<file path="config.mk">
export PLATFORM = ihp-sg13g2
export DESIGN_NAME = fll_i2s_word_phase_det
export DESIGN_NICKNAME = d
export VERILOG_FILES = /design/src/rtl/fll_i2s_word_phase_det.sv
export SDC_FILE = /design/constraint.sdc
export NUM_CORES = 1
export LEC_CHECK = 0
export BUFFER_PORTS_ARGS = -buffer_cell sg13g2_buf_2
export CAP_MARGIN = 25
export CORE_MARGIN = 20
export CORE_UTILIZATION = 55
export CTS_CLUSTER_SIZE = 8
export DETAILED_ROUTE_END_ITERATION = 8
export GPL_TIMING_DRIVEN = 0
export HOLD_SLACK_MARGIN = 0.06
export PLACE_DENSITY = 0.81
export SETUP_SLACK_MARGIN = 0.15
export SLEW_MARGIN = 25
export SYNTH_ARGS = -nofsm -noshare
export SYNTH_HDL_FRONTEND = slang
export SYNTH_SLANG_ARGS = --single-unit
</file>
<file path="constraint.sdc">
create_clock -name WBs_CLK_i -period 2.8 [get_ports WBs_CLK_i]
set_clock_uncertainty 0.2 [all_clocks]
set_input_delay 0 -clock WBs_CLK_i [delete_from_list [all_inputs] [get_ports WBs_CLK_i]]
set_output_delay 0 -clock WBs_CLK_i [all_outputs]
set_load 0.01 [all_outputs]
</file>
<file path="src/rtl/fll_i2s_word_phase_det.sv">
// Word-level phase detector between the external I2S master bit clock and the
// local bit clock; raises speed-up/slow-down interrupts with hysteresis.
module fll_i2s_word_phase_det #(
  parameter int unsigned BITS_PER_WORD = 32,
  parameter int unsigned CNT_WIDTH     = 8,
  parameter int unsigned THRESHOLD     = 2,
  parameter int unsigned SYNC_STAGES   = 2
) (
  input  logic                 WBs_CLK_i,
  input  logic                 WBs_RST_i,
  input  logic                 enable_i,
  input  logic                 clear_i,
  input  logic                 bitclk_master_i,
  input  logic                 bitclk_local_i,
  output logic                 Interrupt_speedup_o,
  output logic                 Interrupt_slowdown_o,
  output logic                 master_wordcnt_is_ahead_o,
  output logic                 local_wordcnt_is_ahead_o,
  output logic [CNT_WIDTH-1:0] word_diff_o
);

  localparam int unsigned BIT_W    = (BITS_PER_WORD > 2) ? $clog2(BITS_PER_WORD) : 1;
  localparam int unsigned LAST_BIT = BITS_PER_WORD - 1;
  localparam int          TH       = int'(THRESHOLD);

  typedef enum logic [1:0] {
    ST_LOCKED   = 2'd0,
    ST_SPEEDUP  = 2'd1,
    ST_SLOWDOWN = 2'd2
  } state_t;

  logic [SYNC_STAGES-1:0] m_sync;
  logic [SYNC_STAGES-1:0] l_sync;
  logic                   m_prev;
  logic                   l_prev;
  logic                   m_pulse_c;
  logic                   l_pulse_c;

  logic [BIT_W-1:0]       m_bit;
  logic [BIT_W-1:0]       l_bit;
  logic [CNT_WIDTH-1:0]   m_word;
  logic [CNT_WIDTH-1:0]   l_word;
  logic [CNT_WIDTH-1:0]   diff_c;

  state_t                 state;
  state_t                 state_nxt;
  int                     diff_int;

  // Bit-clock synchronizers; these keep running through clear and disable.
  always_ff @(posedge WBs_CLK_i or negedge WBs_RST_i) begin
    if (!WBs_RST_i) begin
      m_sync <= '0;
      l_sync <= '0;
      m_prev <= 1'b0;
      l_prev <= 1'b0;
    end else begin
      m_sync <= {m_sync[SYNC_STAGES-2:0], bitclk_master_i};
      l_sync <= {l_sync[SYNC_STAGES-2:0], bitclk_local_i};
      m_prev <= m_sync[SYNC_STAGES-1];
      l_prev <= l_sync[SYNC_STAGES-1];
    end
  end

  assign m_pulse_c = m_sync[SYNC_STAGES-1] & ~m_prev;
  assign l_pulse_c = l_sync[SYNC_STAGES-1] & ~l_prev;

  // Bit and word counters for both sides.
  always_ff @(posedge WBs_CLK_i or negedge WBs_RST_i) begin
    if (!WBs_RST_i) begin
      m_bit  <= '0;
      l_bit  <= '0;
      m_word <= '0;
      l_word <= '0;
    end else if (clear_i) begin
      m_bit  <= '0;
      l_bit  <= '0;
      m_word <= '0;
      l_word <= '0;
    end else if (enable_i) begin
      if (m_pulse_c) begin
        if (m_bit == BIT_W'(LAST_BIT)) begin
          m_bit  <= '0;
          m_word <= m_word + CNT_WIDTH'(1);
        end else begin
          m_bit <= m_bit + BIT_W'(1);
        end
      end
      if (l_pulse_c) begin
        if (l_bit == BIT_W'(LAST_BIT)) begin
          l_bit  <= '0;
          l_word <= l_word + CNT_WIDTH'(1);
        end else begin
          l_bit <= l_bit + BIT_W'(1);
        end
      end
    end
  end

  // Modular subtraction keeps the signed difference valid across counter wrap.
  assign diff_c = m_word - l_word;

  always_ff @(posedge WBs_CLK_i or negedge WBs_RST_i) begin
    if (!WBs_RST_i) begin
      word_diff_o               <= '0;
      master_wordcnt_is_ahead_o <= 1'b0;
      local_wordcnt_is_ahead_o  <= 1'b0;
    end else if (clear_i) begin
      word_diff_o               <= '0;
      master_wordcnt_is_ahead_o <= 1'b0;
      local_wordcnt_is_ahead_o  <= 1'b0;
    end else begin
      word_diff_o               <= diff_c;
      master_wordcnt_is_ahead_o <= ~diff_c[CNT_WIDTH-1] & (|diff_c);
      local_wordcnt_is_ahead_o  <= diff_c[CNT_WIDTH-1];
    end
  end

  assign diff_int = int'($signed(word_diff_o));

  // Hysteresis FSM: enter on |diff| >= THRESHOLD, leave once diff returns to zero.
  always_comb begin
    state_nxt = state;
    if (clear_i || !enable_i) begin
      state_nxt = ST_LOCKED;
    end else begin
      case (state)
        ST_LOCKED: begin
          if (diff_int >= TH)       state_nxt = ST_SPEEDUP;
          else if (diff_int <= -TH) state_nxt = ST_SLOWDOWN;
        end
        ST_SPEEDUP:  if (diff_int <= 0) state_nxt = ST_LOCKED;
        ST_SLOWDOWN: if (diff_int >= 0) state_nxt = ST_LOCKED;
        default:     state_nxt = ST_LOCKED;
      endcase
    end
  end

  always_ff @(posedge WBs_CLK_i or negedge WBs_RST_i) begin
    if (!WBs_RST_i) begin
      state                <= ST_LOCKED;
      Interrupt_speedup_o  <= 1'b0;
      Interrupt_slowdown_o <= 1'b0;
    end else begin
      state                <= state_nxt;
      Interrupt_speedup_o  <= (state_nxt == ST_SPEEDUP);
      Interrupt_slowdown_o <= (state_nxt == ST_SLOWDOWN);
    end
  end

endmodule

</file>
<file path="ihp-sg13g2_excerpts/config.mk">
# From ihp-sg13g2/config.mk (excerpt)
# The design's config.mk overrides what is set with ?=.
export DONT_USE_CELLS += \
sg13g2_lgcp_1 \
sg13g2_sighold \
sg13g2_slgcp_1 \
sg13g2_dfrbp_2
export IO_PLACER_V ?= Metal2
export IO_PLACER_H ?= Metal3
export CORE_MARGIN ?= 17.5
export PLACE_DENSITY ?= 0.65
export MIN_ROUTING_LAYER    ?= Metal2
export MAX_ROUTING_LAYER    ?= Metal5
</file>
<file path="ihp-sg13g2_excerpts/tech.lef">
# From ihp-sg13g2/lef/sg13g2_tech.lef (excerpt)
LAYER Metal1
  TYPE ROUTING ;
  DIRECTION HORIZONTAL ;
  PITCH 0.42 ;
  WIDTH 0.16 ;
END Metal1
LAYER Metal2
  TYPE ROUTING ;
  DIRECTION VERTICAL ;
  PITCH 0.48 ;
  WIDTH 0.20 ;
END Metal2
LAYER Metal3
  TYPE ROUTING ;
  DIRECTION HORIZONTAL ;
  PITCH 0.42 ;
  WIDTH 0.20 ;
END Metal3
LAYER Metal4
  TYPE ROUTING ;
  DIRECTION VERTICAL ;
  PITCH 0.48 ;
  WIDTH 0.20 ;
END Metal4
LAYER Metal5
  TYPE ROUTING ;
  DIRECTION HORIZONTAL ;
  PITCH 0.42 ;
  WIDTH 0.20 ;
END Metal5
# From ihp-sg13g2/lef/sg13g2_stdcell.lef (excerpt)
SITE CoreSite
  CLASS CORE ;
  SIZE 0.48 BY 3.78 ;
END CoreSite
</file>
<file path="ihp-sg13g2_excerpts/setRC.tcl">
# From ihp-sg13g2/setRC.tcl (excerpt)
# kohm/um and pF/um, for estimates until the routed wires are extracted.
set_layer_rc -layer Metal2 -resistance 2.53519E-03 -capacitance 1.69121E-04
set_layer_rc -layer Metal3 -resistance 1.54329E-03 -capacitance 1.82832E-04
set_layer_rc -layer Metal4 -resistance 6.31424E-04 -capacitance 1.66454E-04
set_layer_rc -layer Metal5 -resistance 6.84051E-04 -capacitance 8.57431E-05
set_wire_rc -signal -resistance 2.07259E-03 -capacitance 1.73072E-04
set_wire_rc -clock -resistance 2.48603E-03 -capacitance 1.44812E-04
</file>
<file path="ihp-sg13g2_excerpts/cells.lib">
/* Parts of the Liberty data used for synthesis and timing (excerpt, values as in the source). It
   holds, for a selection of cell families, the type with the most total area after synthesis of the
   first run. Some cells of the worst setup path after layout of the first run are included. Delay
   tables are given for some arcs of that path, cut to the rows and columns near its slews and
   loads. Of an arc's conditions, only those that set its delay on the path are kept. Other cells,
   attributes and tables are omitted. */
/* ihp-sg13g2/lib/sg13g2_stdcell_typ_1p20V_25C.lib */
library (sg13g2_stdcell_typ_1p20V_25C) {
  delay_model : table_lookup;
  capacitive_load_unit (1,pf);
  leakage_power_unit : "1pW";
  time_unit : "1ns";
  voltage_unit : "1V";
  nom_temperature : 25;
  nom_voltage : 1.2;
  operating_conditions (sg13g2_stdcell_typ_1p20V_25C) {
    process : 1;
    temperature : 25;
    voltage : 1.2;
  }
  lu_table_template (TIMING_DELAY_7x7ds1) {
    variable_1 : input_net_transition;
    variable_2 : total_output_net_capacitance;
  }
  cell (sg13g2_a221oi_1) {
    area : 14.5152;
    pin (Y) {
      direction : "output";
      function : "!((A1*A2)+(B1*B2)+C1)";
      timing () {
        related_pin : "B2";
        timing_sense : negative_unate;
        timing_type : combinational;
        when : "(A1 * !A2 * B1 * !C1)";
        cell_rise (TIMING_DELAY_7x7ds1) {
          index_1 ("0.0186, 0.0966, 0.174");
          index_2 ("0.001, 0.0234");
          values ( \
            "0.107336, 0.3069", \
            "0.136267, 0.33759", \
            "0.157489, 0.364341" \
          );
        }
      }
    }
    pin (A1) {
      direction : "input";
      capacitance : 0.00296655;
    }
    pin (A2) {
      direction : "input";
      capacitance : 0.00300247;
    }
    pin (B1) {
      direction : "input";
      capacitance : 0.00292453;
    }
    pin (B2) {
      direction : "input";
      capacitance : 0.00302059;
    }
    pin (C1) {
      direction : "input";
      capacitance : 0.0028559;
    }
  }
  cell (sg13g2_dfrbpq_1) {
    area : 48.9888;
    cell_leakage_power : 510.516;
    pin (Q) {
      direction : "output";
      function : "IQ";
      timing () {
        related_pin : "CLK";
        timing_sense : non_unate;
        timing_type : rising_edge;
        cell_rise (TIMING_DELAY_7x7ds1) {
          index_1 ("0.0186, 0.0966");
          index_2 ("0.001, 0.0234, 0.039, 0.0648");
          values ( \
            "0.156312, 0.221556, 0.264872, 0.336742", \
            "0.193883, 0.259702, 0.303134, 0.374646" \
          );
        }
      }
    }
    pin (CLK) {
      direction : "input";
      capacitance : 0.00276968;
    }
    pin (D) {
      direction : "input";
      capacitance : 0.00141962;
    }
    pin (RESET_B) {
      direction : "input";
      capacitance : 0.00508666;
    }
    ff (IQ,IQN) {
      clear : "RESET_B'";
      clocked_on : "CLK";
      next_state : "D";
    }
  }
  cell (sg13g2_nand3_1) {
    area : 9.072;
    cell_leakage_power : 87.1848;
    pin (Y) {
      direction : "output";
      function : "!(A*B*C)";
      timing () {
        related_pin : "A";
        timing_sense : negative_unate;
        timing_type : combinational;
        cell_fall (TIMING_DELAY_7x7ds1) {
          index_1 ("0.0186, 0.0966");
          index_2 ("0.001, 0.0234, 0.039");
          values ( \
            "0.0439296, 0.180243, 0.273306", \
            "0.0694206, 0.217081, 0.310674" \
          );
        }
      }
    }
    pin (A) {
      direction : "input";
      capacitance : 0.00287977;
    }
    pin (B) {
      direction : "input";
      capacitance : 0.00300949;
    }
    pin (C) {
      direction : "input";
      capacitance : 0.00297917;
    }
  }
  cell (sg13g2_nor2_1) {
    area : 7.2576;
    cell_leakage_power : 82.9235;
    pin (Y) {
      direction : "output";
      function : "!(A+B)";
    }
    pin (A) {
      direction : "input";
      capacitance : 0.00304068;
    }
    pin (B) {
      direction : "input";
      capacitance : 0.00291906;
    }
  }
  cell (sg13g2_o21ai_1) {
    area : 9.072;
    cell_leakage_power : 126.64;
    pin (Y) {
      direction : "output";
      function : "!((A1+A2)*B1)";
      timing () {
        related_pin : "A1";
        timing_sense : negative_unate;
        timing_type : combinational;
        cell_fall (TIMING_DELAY_7x7ds1) {
          index_1 ("0.0186, 0.0966, 0.174");
          index_2 ("0.001, 0.0234, 0.039, 0.0648");
          values ( \
            "0.0463427, 0.141384, 0.206096, 0.312835", \
            "0.0732122, 0.176555, 0.241735, 0.348663", \
            "0.089886, 0.206298, 0.274053, 0.382101" \
          );
        }
      }
      timing () {
        related_pin : "A2";
        timing_sense : negative_unate;
        timing_type : combinational;
        cell_rise (TIMING_DELAY_7x7ds1) {
          index_1 ("0.0186, 0.0966, 0.174");
          index_2 ("0.001, 0.0234, 0.039");
          values ( \
            "0.0584838, 0.216364, 0.323736", \
            "0.0878974, 0.251992, 0.359716", \
            "0.108542, 0.286795, 0.394957" \
          );
        }
      }
      timing () {
        related_pin : "B1";
        timing_sense : negative_unate;
        timing_type : combinational;
        when : "(!A1 * A2)";
        cell_fall (TIMING_DELAY_7x7ds1) {
          index_1 ("0.0186, 0.0966");
          index_2 ("0.001, 0.0234");
          values ( \
            "0.0305325, 0.125421", \
            "0.0513187, 0.164905" \
          );
        }
      }
    }
    pin (A1) {
      direction : "input";
      capacitance : 0.00337155;
    }
    pin (A2) {
      direction : "input";
      capacitance : 0.0033406;
    }
    pin (B1) {
      direction : "input";
      capacitance : 0.00320963;
    }
  }
  cell (sg13g2_xnor2_1) {
    area : 14.5152;
    cell_leakage_power : 194.767;
    pin (Y) {
      direction : "output";
      function : "!(A^B)";
    }
    pin (A) {
      direction : "input";
      capacitance : 0.00562179;
    }
    pin (B) {
      direction : "input";
      capacitance : 0.00508831;
    }
  }
}
</file>
; Yosys cells after proc, flatten, opt, wreduce, memory -nomap -nowiden
; Index checks and enable logic that the tools add are counted.
[totals]
regBits = 46
input_bits = 6
out_inout_bits = 12
wordCells = 73
[classes]
n_addsub = 5
magnitude_cmp = 4
eq_ne = 6
mux = 25
bitwise_logic = 6
reduce_logical = 13
[op_table]
columns = cell, n
row1 = 2-to-1 mux 8 bit, 9
row2 = 2-to-1 mux 5 bit, 8
row3 = "adder 8 x 1 -> 8 bit, second input constant", 2
row4 = "adder 5 x 1 -> 5 bit, second input constant", 2
row5 = "equality test 5 bit, second input constant", 2
row6 = 2-to-1 mux 2 bit, 5
row7 = nonzero test 2 bit, 5
row8 = ">= comparator 8 x 1 -> 1 bit, second input constant", 1
row9 = ">= comparator 8 x 3 -> 1 bit, second input constant", 1
row10 = "<= comparator 8 x 1 -> 1 bit, second input constant", 1
row11 = "<= comparator 8 x 2 -> 1 bit, second input constant", 1
row12 = OR reduction 8 bit, 1
row13 = subtractor 8 bit, 1
row14 = one-hot mux 2 bit (3 select lines), 1
row15 = AND reduction 3 bit, 2
row16 = "equality test 2 x 1 -> 1 bit, second input constant", 2
row17 = "equality test 2 bit, second input constant", 2
row18 = AND reduction 2 bit, 2
row19 = bitwise AND 1 bit, 3
row20 = inverter 1 bit, 3
row21 = logical NOT 2 bit, 1
row22 = 2-to-1 mux 1 bit, 2
row23 = logical NOT 1 bit, 1
row24 = logical OR 1 bit, 1

; Longest topological paths before layout
; Gate-level depths: netlist of the first run.
[depth]
ltp_word = 6
ltp_mapped = 8
mapped_depth_nobuf = 8

; Worst setup path after synthesis of the first run
; Ideal clock, no wire load.
[synth_timing]
path_type = register -> register
startpoint = register m_word[0]
endpoint = register master_wordcnt_is_ahead_o
setup_time_ns = 0.138
arrival_time_ns = 1.273
required_ns = 2.462
setup_slack_ns = 1.189
path_stages_with_launch = 9
n_path_buf = 0
synth_period_minus_slack_ns = 1.611
path_cell_list = dfrbpq_1 nand2b_2 o21ai_1 o21ai_1 nand3_1 o21ai_1 a21o_2 o21ai_1 a221oi_1
[synth_via]
elab_chain_len = 4
word_cells_on_any_way = 5
classes_between = 1 x add/sub / 1 x mux / 2 x bitwise / 1 x reduce/logical
[synth_lines]
columns = item, line_no
row1 = "start, declared", 41  ; logic [CNT_WIDTH-1:0] m_word;
row2 = "start signal, assigned", 83  ; m_word <= m_word + CNT_WIDTH'(1);
row3 = subtractor 8 bit *, 100  ; assign diff_c = m_word - l_word;
row4 = OR reduction 8 bit or inverter 1 bit (tied branches), 113  ; master_wordcnt_is_ahead_o <= ~diff_c[CNT_WIDTH-1] & (|diff_c);
row5 = bitwise AND 1 bit *, 113
row6 = 2-to-1 mux 1 bit *, 107  ; end else if (clear_i) begin
row7 = "end signal, assigned", 113
row8 = "end, declared", 17  ; output logic master_wordcnt_is_ahead_o,
; Mark *: on every way between the ends. The rest lies on a longest branch, timed or not.
; A chain may end at the register's enable or synchronous reset.

; Worst setup path after layout of the first run
; Same ends and word-level chain as after synthesis.

; Use of the excerpt's cells after synthesis of the first run
[synth_cell_usage]
columns = cell_type, n, area_um2
row1 = dfrbpq_1, 43, 2106.5
row2 = xnor2_1, 23, 333.8
row3 = nor2_1, 44, 319.3
row4 = nand3_1, 9, 81.6
row5 = o21ai_1, 7, 63.5
row6 = a221oi_1, 2, 29.0
row7 = types not in the excerpt (21), 82, 829.1
row8 = total, 210, 3763.0

; Cell delays on the worst setup path of the routed design of the first run
; With extracted wires. A load is pins plus wire; the timer also models wire resistance, so a delay can differ from the table's value at that load.
[layout_launch]
path_type = register -> register
launch_clock_arrival_ns = 0.2204
[layout_arcs]
columns = cell_type, pins, edge_in_out, wire_delay_in_ns, input_transition_ns, fanout, output_load_pF, cell_delay_ns, out_arrival_ns
row1 = dfrbpq_1, CLK to Q, rise to rise, 0.0000, 0.0395, 6, 0.0289, 0.2467, 0.4670
row2 = nand2b_2, A_N to Y, rise to rise, 0.0004, 0.1227, 2, 0.0126, 0.1338, 0.6012
row3 = o21ai_1, A1 to Y, rise to fall, 0.0001, 0.0499, 6, 0.0258, 0.1653, 0.7666
row4 = o21ai_1, A2 to Y, fall to rise, 0.0003, 0.1633, 1, 0.0035, 0.1253, 0.8922
row5 = nand3_1, A to Y, rise to fall, 0.0000, 0.0932, 5, 0.0234, 0.2148, 1.1070
row6 = o21ai_1, A1 to Y, fall to rise, 0.0004, 0.2102, 3, 0.0174, 0.2483, 1.3557
row7 = a21o_2, A1 to X, rise to rise, 0.0003, 0.2121, 3, 0.0144, 0.1844, 1.5404
row8 = o21ai_1, B1 to Y, rise to fall, 0.0002, 0.0504, 1, 0.0050, 0.0574, 1.5980
row9 = a221oi_1, B2 to Y, fall to rise, 0.0000, 0.0585, 1, 0.0026, 0.1366, 1.7347
[layout_capture]
arrival_time_ns = 1.7347
required_ns = 2.6880
setup_slack_ns = 0.9533

==> results of run 1 <==
[report_power, final]
part | internal, W | switching [W]
Clock | 0.000123 | 0.000139
Sequential | 0.000831 | 0.00000155
Combinational | 0.0000157 | 0.0000189
[layer usage]
metal / up-vias / share of wire
Metal5: - / 0
Metal4: 0 / 0.022
Metal2: 693 / 0.57
Metal3: 27 / 0.40
Metal1: 826 / -
[kinds of logic (layout without fill, tap and decap cells)]
group           after synthesis  count (layout)
buf+inv                      15              68
flops                        43              43
mux                           1               1
simple gates                100             100
compound gates               14              14
xor+xnor                     37              37
[critical path: stages, from the launching register on]
cell,delay [ns]
dfrbpq_1,0.25
nand2b_2,0.13
o21ai_1,0.17
o21ai_1,0.13
nand3_1,0.21
o21ai_1,0.25
a21o_2,0.18
o21ai_1,0.06
a221oi_1,0.14
[state kept, by name, indices dropped and copies added, names as in the netlist]
signal	count
local_wordcnt_is_ahead_o	1
Interrupt_slowdown_o	1
state	1
word_diff_o	7
m_bit	5
m_prev	1
l_bit	5
l_prev	1
master_wordcnt_is_ahead_o	1
m_word	8
l_word	8
m_sync	2
l_sync	2
[metrics by stage]
| stage | hold WS [ns] | worst slack, ns | util | total power, W | std cells |
|---|---|---|---|---|---|
| detailed placement | -0.1080 | 0.9710 | 0.6135 | 0.0008689 | 238 |
| finish | 0.07878 | 0.9533 | 0.6653 | 0.001130 | 263 |
| global route | 0.1083 | 0.8420 | 0.6653 | 0.001159 | 263 |
| CTS | 0.08622 | 0.9565 | 0.6653 | 0.001132 | 263 |
| floorplan | -0.1678 | 1.189 | - | 0.0008521 | 210 |
| global placement | -0.1093 | 1.007 | 0.6012 | 0.0008642 | 227 |
[path summary, 6_finish.rpt]
check | end | cells after the start | slack [ns] | from
worst max-delay path | master_wordcnt_is_ahead_o | 8 | 0.95 | m_word[0]
worst min-delay path | state[0] | 1 | 0.08 | Interrupt_slowdown_o
worst max register to register | master_wordcnt_is_ahead_o | 8 | 0.95 | m_word[0]
worst min register to register | state[0] | 1 | 0.08 | Interrupt_slowdown_o
max in group asynchronous | l_sync[1] | 5 | 1.61 | WBs_RST_i
min in group asynchronous | word_diff_o[2] | 4 | 0.40 | WBs_RST_i
[cell usage after synthesis (4+ instances only)]
cell      instances
o21ai_1           7
nor2_1           44
xnor2_1          23
nor2b_1           6
nand2b_1          5
xor2_1           14
nand2_1           8
and2_1            5
buf_1             6
nand4_1           4
dfrbpq_1         43
inv_1             9
nor4_1            5
nand3_1           9
[cell type report]
cell class	instances	share of cell area
timing repair buffer	39	0.09544
buffer	6	0.01005
clock buffer	9	0.03014
inverter	9	0.01130
sequential	43	0.4860
clock inverter	5	0.006279
multi-input combinational	152	0.3608
[cell usage in the layout, fill, tap and decap left out]
cell type,count
nor2_1,44
dfrbpq_1,43
xnor2_1,23
buf_1,17
buf_2,17
xor2_1,14
inv_1,14
dlygate4sd3_1,11
nand3_1,9
buf_4,9
nand2_1,8
o21ai_1,7
nor2b_1,6
nand2b_1,5
and2_1,5
nor4_1,5
nand4_1,4
or2_1,3
a21oi_1,3
nor3_1,3
nand3b_1,3
a221oi_1,2
nand2b_2,1
nor2b_2,1
or4_1,1
a21o_2,1
mux2_1,1
a22oi_1,1
and4_1,1
or3_1,1
[repair_timing]
action | 4_1_cts | 5_1_grt
setup endpoints to repair | 0 | 0
hold buffers | 11 | 0
hold endpoints to repair | 31 | 0
setup buffers | 0 | 0
==> reports/metrics.csv, run 1 <==
metric,value,unit
area_growth,15.19,%
tightest_slew,0.3668,ns
cts_root_buffer,buf_4,
gr-usage-metal4,0,
portBuffers,17,
syn_nets,216,
detail_route.first_pass.iterations,4,
drive_above_1_share,0.1103,
routedWlPerCell,21.52,microns
n_antenna_cell,0,
synth_compound_area_frac,0.03856,
metal2_length,3247,microns
syn-instance-count,210,
wirelength,5661,microns
vias_per_cell,5.878,
worstHoldPathType,flop to flop,
die_h,122.7,microns
path_max_fanout,6,
startpoint_type,flop,
period_needed,1.847,ns
yosysTopAreaCell,dfrbpq_1,
critPathKind,flop to flop,
htree_num_levels,3,
avgSynthCellArea,17.92,sq um
grt_max_degree,9,
synth_ff_type,dfrbpq_1,
power_density,260.7,nW/um^2
rsz0062_at_grt,no,
synthSimpleGateAreaFrac,0.2295,
fillCellCount,322,
metal2_usage,0.1508,
synth_comb_area_leader,simple AND/OR/NAND/NOR gates,
endpoint_kind,flop,
leakage,157.5,nW
outcome,completed,
grt_use_metal3,0.07689,
initial_utilization,0.5776,
fin_setup_tns,0,ns
grt_pass1_vias,1483,
yosysUniqueCellTypes,27,
drv_fanout,0,
postRouteAntennaNets,0,
finalCritPeriodShare,0.6595,
wl_metal4,126,microns
netlist_area,3763,sq um
synth.area.mux_share,0.004822,
peakVddDrop,2.688,mV
ys_warn_count,1,
clock_latency,0.23,ns
slew_violations,0,
fp.dieArea,15060,sq um
cp.required,2.69,ns
tap_cells,0,
top_usage_layer,Metal2,
chipWidth,122.7,microns
pin_count,18,
drt-initial-drc-count,73,
yosysSeqAreaShare,0.5598,
cap_violations,0,
path_clk_slew,0.04,ns
place_hpwl,4046,microns
num_rows,21,
clock_sinks,43,
vias,1546,
synth_top_area_share,0.5598,
final_area,4335,sq um
ys_ff_latch,43,
gp_congestion,0.5128,
dpl_cell_area,3997,sq um
yosys-top-cells-area,"dfrbpq_1 56%, xnor2_1 8.9%, nor2_1 8.5%",
grt.overflow.total,0,
track_usage,0.05452,
core_area,6516,sq um
regArea,2107,sq um
relSlewSlack,0.8537,
cts_buffers,9,
wl_metal3,2287,microns
drc,0,
setup_viol,0,
hold_viol,0,
synth_xor_area_frac,0.1427,
num-nets-final,266,
fmax,541.5,MHz
grt_pass1_wl,9201,microns
antenna_found_initial,0,
post_cts_resized,0,
multi_input_area,1564,sq um
arrival,1.73,ns
cts_buffer_depth,2,
cts_tree,done,
No activity file was read; power rests on OpenSTA's default activity.
==> run 2, diff against run 1 <==
==> constraint.sdc (replaced) <==
create_clock -name WBs_CLK_i -period 1.8 [get_ports WBs_CLK_i]
set_clock_uncertainty 0.2 [all_clocks]
set_input_delay 0 -clock WBs_CLK_i [delete_from_list [all_inputs] [get_ports WBs_CLK_i]]
set_output_delay 0 -clock WBs_CLK_i [all_outputs]
set_load 0.01 [all_outputs]
==> reports/metrics.csv, run 2 (synthesis gave the netlist of run 1 again) <==
metric,value,unit,change
dpl.cell_count,238,,unchanged
grt_pass1_vias,1505,,+1.5%
num-nets-final,283,,+6.4%
worstHoldPathType,flop to flop,,
core_area,6516,sq um,unchanged
die_h,122.7,microns,unchanged
vias_per_cell,5.761,,-2.0%
grt_max_degree,9,,unchanged
r2r_cells,8,,unchanged
setup_viol,0,,unchanged
fin_cells,280,,+6.5%
path_max_fanout,4,,-2
critPathKind,flop to flop,,
place_hpwl,4046,microns,unchanged
finalCritPeriodShare,0.8847,,+0.2252
peakVddDrop,2.262,mV,-16%
fin_setup_tns,0,ns,unchanged
tightest_slew,0.2261,ns,-0.1408 ns
detail_route.first_pass.iterations,6,,+2
drive_above_1_share,0.1357,,+0.02545
chipWidth,122.7,microns,unchanged
wirelength,5979,microns,+5.6%
arrival,1.48,ns,-0.25 ns
cts_tree,done,,
endpoint_kind,flop,,
leakage,151.1,nW,-4.1%
tap_cells,0,,unchanged
final_cell_mix,"43 x nor2_1, 40 x dfrbpq_1, 32 x buf_1",,
n_antenna_cell,0,,unchanged
antenna_found_initial,0,,unchanged
total_power,0.001757,W,+55%
dpl_cell_area,3997,sq um,unchanged
num_rows,21,,unchanged
period_needed,1.592,ns,-0.2542 ns
gp_congestion,0.5128,,unchanged
fmax,628.0,MHz,+16%
power_density,391.2,nW/um^2,+50%
postRouteAntennaNets,0,,unchanged
grt.overflow.total,0,,unchanged
drv_fanout,0,,unchanged
vias,1613,,+4.3%
rsz0062_at_grt,yes,,
drt-initial-drc-count,93,,+27%
area_growth,19.33,%,
grt_pass1_wl,9295,microns,+1.0%
cts_buffer_depth,2,,unchanged
min_path_cells,1,,unchanged
portBuffers,17,,unchanged
startpoint_type,flop,,
final_area,4491,sq um,+3.6%
htree_num_levels,3,,unchanged
cap_violations,0,,unchanged
clock_latency,0.23,ns,about the same
relSlewSlack,0.9098,,+0.05614
outcome,completed,,
final_common_cell,nor2_1,,
path_clk_slew,0.05,ns,about the same
fp.dieArea,15060,sq um,unchanged
routedWlPerCell,21.35,microns,-0.80%
reg_top3,"l_word: 8 flops, m_word: 8 flops, word_diff_o: 7 flops",,
pin_count,18,,unchanged
slew_violations,0,,unchanged
track_usage,0.05512,,+0.0005984
cts_buffers,9,,unchanged
hold_viol,0,,unchanged
initial_utilization,0.5776,,unchanged
clock_sinks,43,,unchanged
post-route-util,0.6892,,+0.02395
cp.required,1.69,ns,-1.00 ns
cts_root_buffer,buf_4,,
drc,0,,unchanged
run 2: changes by cell type in the layout (fill, tap and decap cells not counted), sizes merged:
cell,delta
buf,+17
run 2: worst max-delay path: stages (launching register included):
cell and delay (ns):
dfrbpq_2 0.20, nor2b_2 0.12, o21ai_1 0.14, o21ai_1 0.12
nand3_1 0.15, o21ai_1 0.17, a21o_2 0.16, o21ai_1 0.06
a221oi_1 0.14
run 2: path summary, 6_finish.rpt:
check	from	to	slack [ns]
setup / recovery	m_word[1]	master_wordcnt_is_ahead_o	0.21
hold reg to reg	Interrupt_slowdown_o	state[0]	0.08
setup reg to reg	m_word[1]	master_wordcnt_is_ahead_o	0.21
min in group asynchronous	WBs_RST_i	word_diff_o[2]	0.41
hold / removal	Interrupt_slowdown_o	state[0]	0.08
max in group asynchronous	WBs_RST_i	l_sync[1]	0.60
run 2: routing by layer:
| metal | vias up | global-route usage | wire length (microns) |
|---|---|---|---|
| Metal3 | 44 | 0.07781 | 2304 |
| Metal5 | - | 0 | 0 |
| Metal4 | 0 | 0 | 178 |
| Metal2 | 710 | 0.1523 | 3496 |
| Metal1 | 859 | - | - |
run 2: where the power goes:
part | total, W | internal [W] | switching [W]
registers | 0.00130 | 0.00129 | 0.00000237
clock network | 0.000406 | 0.000192 | 0.000214
logic | 0.0000546 | 0.0000247 | 0.0000298
total | 0.00176 | 0.00151 | 0.000246
run 2: layout make-up:
cell class	count	area, sq um
Timing Repair Buffer	56	540.7
Clock buffer	9	130.6
Buffer	6	43.55
Fill cell	307	2025
Clock inverter	5	27.22
Multi-Input combinational cell	152	1588
Inverter	9	48.99
Sequential cell	43	2112
run 2: metrics by stage:
stage | hold slack (ns) | setup WS, ns
2_1_floorplan | -0.1678 | 0.1886
6_report | 0.07734 | 0.2076
4_1_cts | 0.08622 | 0.1310
3_5_place_dp | -0.1080 | -0.02900
5_1_grt | 0.1083 | 0.1193
3_3_place_gp | -0.1093 | 0.006760
run 2: what timing repair did:
item,4_1_cts,5_1_grt
endpoints found under the hold margin,31,0
resized for setup,2,7
setup buffers,4,13
pin swaps,3,13
setup endpoints to repair,6,7
hold buffers,11,0
==> run 3, diff against run 2 <==
--- a/config.mk
+++ b/config.mk
@@ -8,12 +8,12 @@
 export BUFFER_PORTS_ARGS = -buffer_cell sg13g2_buf_2
 export CAP_MARGIN = 25
 export CORE_MARGIN = 20
-export CORE_UTILIZATION = 55
+export CORE_UTILIZATION = 58
 export CTS_CLUSTER_SIZE = 8
 export DETAILED_ROUTE_END_ITERATION = 8
 export GPL_TIMING_DRIVEN = 0
 export HOLD_SLACK_MARGIN = 0.06
-export PLACE_DENSITY = 0.81
+export PLACE_DENSITY = 0.85
 export SETUP_SLACK_MARGIN = 0.15
 export SLEW_MARGIN = 25
 export SYNTH_ARGS = -nofsm -noshare
==> reports/metrics.csv, run 3 (synthesis gave the netlist of run 1 again) <==
metric,value,unit,change
outcome,completed,,
drv_fanout,0,,unchanged
grt_pass1_wl,10010,microns,+7.7%
peakVddDrop,3.822,mV,+69%
power_switching,0.0002525,W,+2.6%
intPower,0.001511,W,about the same
gp_congestion,0.4531,,-12%
seqPwrFrac,0.735,,-0.003
cap_violations,0,,unchanged
htree_num_levels,3,,unchanged
drive_above_1_share,0.1285,,-0.007242
vias_per_cell,6.028,,+4.6%
path_clk_slew,0.05,ns,about the same
vias,1736,,+7.6%
r2r_cells,8,,unchanged
detail_route.first_pass.iterations,4,,-2
finalCritPeriodShare,0.9012,,+0.01653
switching_share,0.1431,,+0.003113
grt.overflow.total,0,,unchanged
clock_latency,0.23,ns,about the same
initial_utilization,0.6210,,+0.04340
setup_viol,0,,unchanged
critPathKind,flop to flop,,
tap_cells,0,,unchanged
chipWidth,120.6,microns,-1.8%
core_area,6060,sq um,-7.0%
cts_root_buffer,buf_4,,
slew_violations,0,,unchanged
startpoint_type,flop,,
antenna_found_initial,0,,unchanged
crit_top_cell,o21ai_1,,
grt_max_degree,9,,unchanged
path_max_fanout,4,,unchanged
worstHoldPathType,flop to flop,,
min_path_cells,1,,unchanged
drc,0,,unchanged
routedWlPerCell,23.38,microns,+9.5%
cts_tree,done,,
comb_power_share,0.033,,+0.002
critPathMaxStageDelay,0.21,ns,about the same
fmax,616.5,MHz,-1.8%
pin_count,18,,unchanged
track_usage,0.06414,,+0.009017
final_common_cell,nor2_1,,
tightest_slew,0.2346,ns,+0.008571 ns
n_antenna_cell,0,,unchanged
critPathSlowestCell,dfrbpq_2,,
metal2_length,3744,microns,+7.1%
clock_sinks,43,,unchanged
leakage,125.8,nW,-17%
relSlewSlack,0.9064,,-0.003419
area_growth,20.73,%,
num-nets-final,291,,+2.8%
path_cells,nor2b_2 -> o21ai_1 -> o21ai_1 -> nand3_1 -> xor2_1 -> a221oi_1 -> o21ai_1 -> a221oi_1,,
dpl_cell_area,4004,sq um,+0.18%
grt_pass1_vias,1596,,+6.0%
die_h,120.6,microns,-1.8%
path_buf_inv,0,,unchanged
cts_buffers,9,,unchanged
postRouteAntennaNets,0,,unchanged
num_rows,20,,-4.8%
cp.required,1.68,ns,about the same
power_density,388.2,nW/um^2,-0.76%
rsz0062_at_grt,yes,,
period_needed,1.622,ns,+0.02975 ns
drt-initial-drc-count,108,,+16%
cts_buffer_depth,2,,unchanged
hold_viol,0,,unchanged
wl_metal4,497,microns,+180%
arrival,1.51,ns,+0.03 ns
endpoint_kind,flop,,
wl_metal3,2491,microns,+8.1%
final_area,4543,sq um,+1.2%
final_cell_mix,"43 x nor2_1, 40 x dfrbpq_1, 40 x buf_1",,
path_depth,8,,unchanged
portBuffers,17,,unchanged
post-route-util,0.7497,,+0.06048
holdWs,0.07560,ns,-0.001742 ns
clkPwrFrac,0.233,,+0.002
place_hpwl,4170,microns,+3.1%
path_delay_family,compound AO/OA/AOI/OAI gates,,
fp.dieArea,14530,sq um,-3.5%
reg_top3,"l_word: 8 flops, m_word: 8 flops, word_diff_o: 7 flops",,
wirelength,6733,microns,+13%
==> run 3: area by class of cell <==
| type | instances | area, sq um |
|---|---|---|
| fillers | 247 | 1517 |
| clock inverters | 5 | 27.22 |
| inverters | 9 | 48.99 |
| flip-flops and latches | 43 | 2112 |
| clock buffers | 9 | 130.6 |
| multi-input cells | 152 | 1577 |
| plain buffers | 6 | 43.55 |
| repair buffers | 64 | 604.2 |
==> run 3: through the flow <==
step	power (W)	cells	setup slack, ns	TNS [ns]
floorplan	0.001326	210	0.1886	0
global placement	0.001344	227	-0.001078	-0.001078
detailed placement	0.001352	239	-0.02241	-0.02241
CTS	0.001761	272	0.1730	0
global route	0.001810	288	0.1023	0
finish	0.001764	288	0.1778	0
==> run 3: power by group through the flow <==
stage               Sequential (W)  Combinational (W)  Clock (W)
floorplan                  0.00131          0.0000131          0
global placement           0.00131          0.0000323          0
detailed placement         0.00131          0.0000398          0
CTS                        0.00130          0.0000550   0.000410
global route               0.00129          0.0000621   0.000453
finish                     0.00130          0.0000574   0.000410
==> run 3: worst paths after layout <==
kind,start,slack [ns],to
worst max-delay path,m_word[1],0.18,master_wordcnt_is_ahead_o
worst min-delay path,state[0],0.08,Interrupt_slowdown_o
worst max register to register,m_word[1],0.18,master_wordcnt_is_ahead_o
worst min register to register,state[0],0.08,Interrupt_slowdown_o
max in group asynchronous,WBs_RST_i,0.74,l_bit[0]
min in group asynchronous,WBs_RST_i,0.22,master_wordcnt_is_ahead_o
==> run 3: repair_timing <==
item	CTS	global route
resized for setup	3	3
hold endpoints to repair	29	0
hold buffers	11	0
setup endpoints to repair	6	8
pin swaps	3	10
cloned	0	0
setup buffers	8	16
==> run 3: worst register-to-register path, stage by stage, from the launching register on <==
cell	delay, ns
dfrbpq_2	0.21
nor2b_2	0.12
o21ai_1	0.11
o21ai_1	0.12
nand3_1	0.17
xor2_1	0.16
a221oi_1	0.17
o21ai_1	0.10
a221oi_1	0.13
==> run 3: layer usage <==
| metal | track usage | vias to the layer above | share of wire |
|---|---|---|---|
| Metal1 | - | 876 | - |
| Metal2 | 0.1867 | 783 | 0.56 |
| Metal3 | 0.08338 | 77 | 0.37 |
| Metal4 | 0 | 0 | 0.074 |
| Metal5 | 0 | - | 0 |
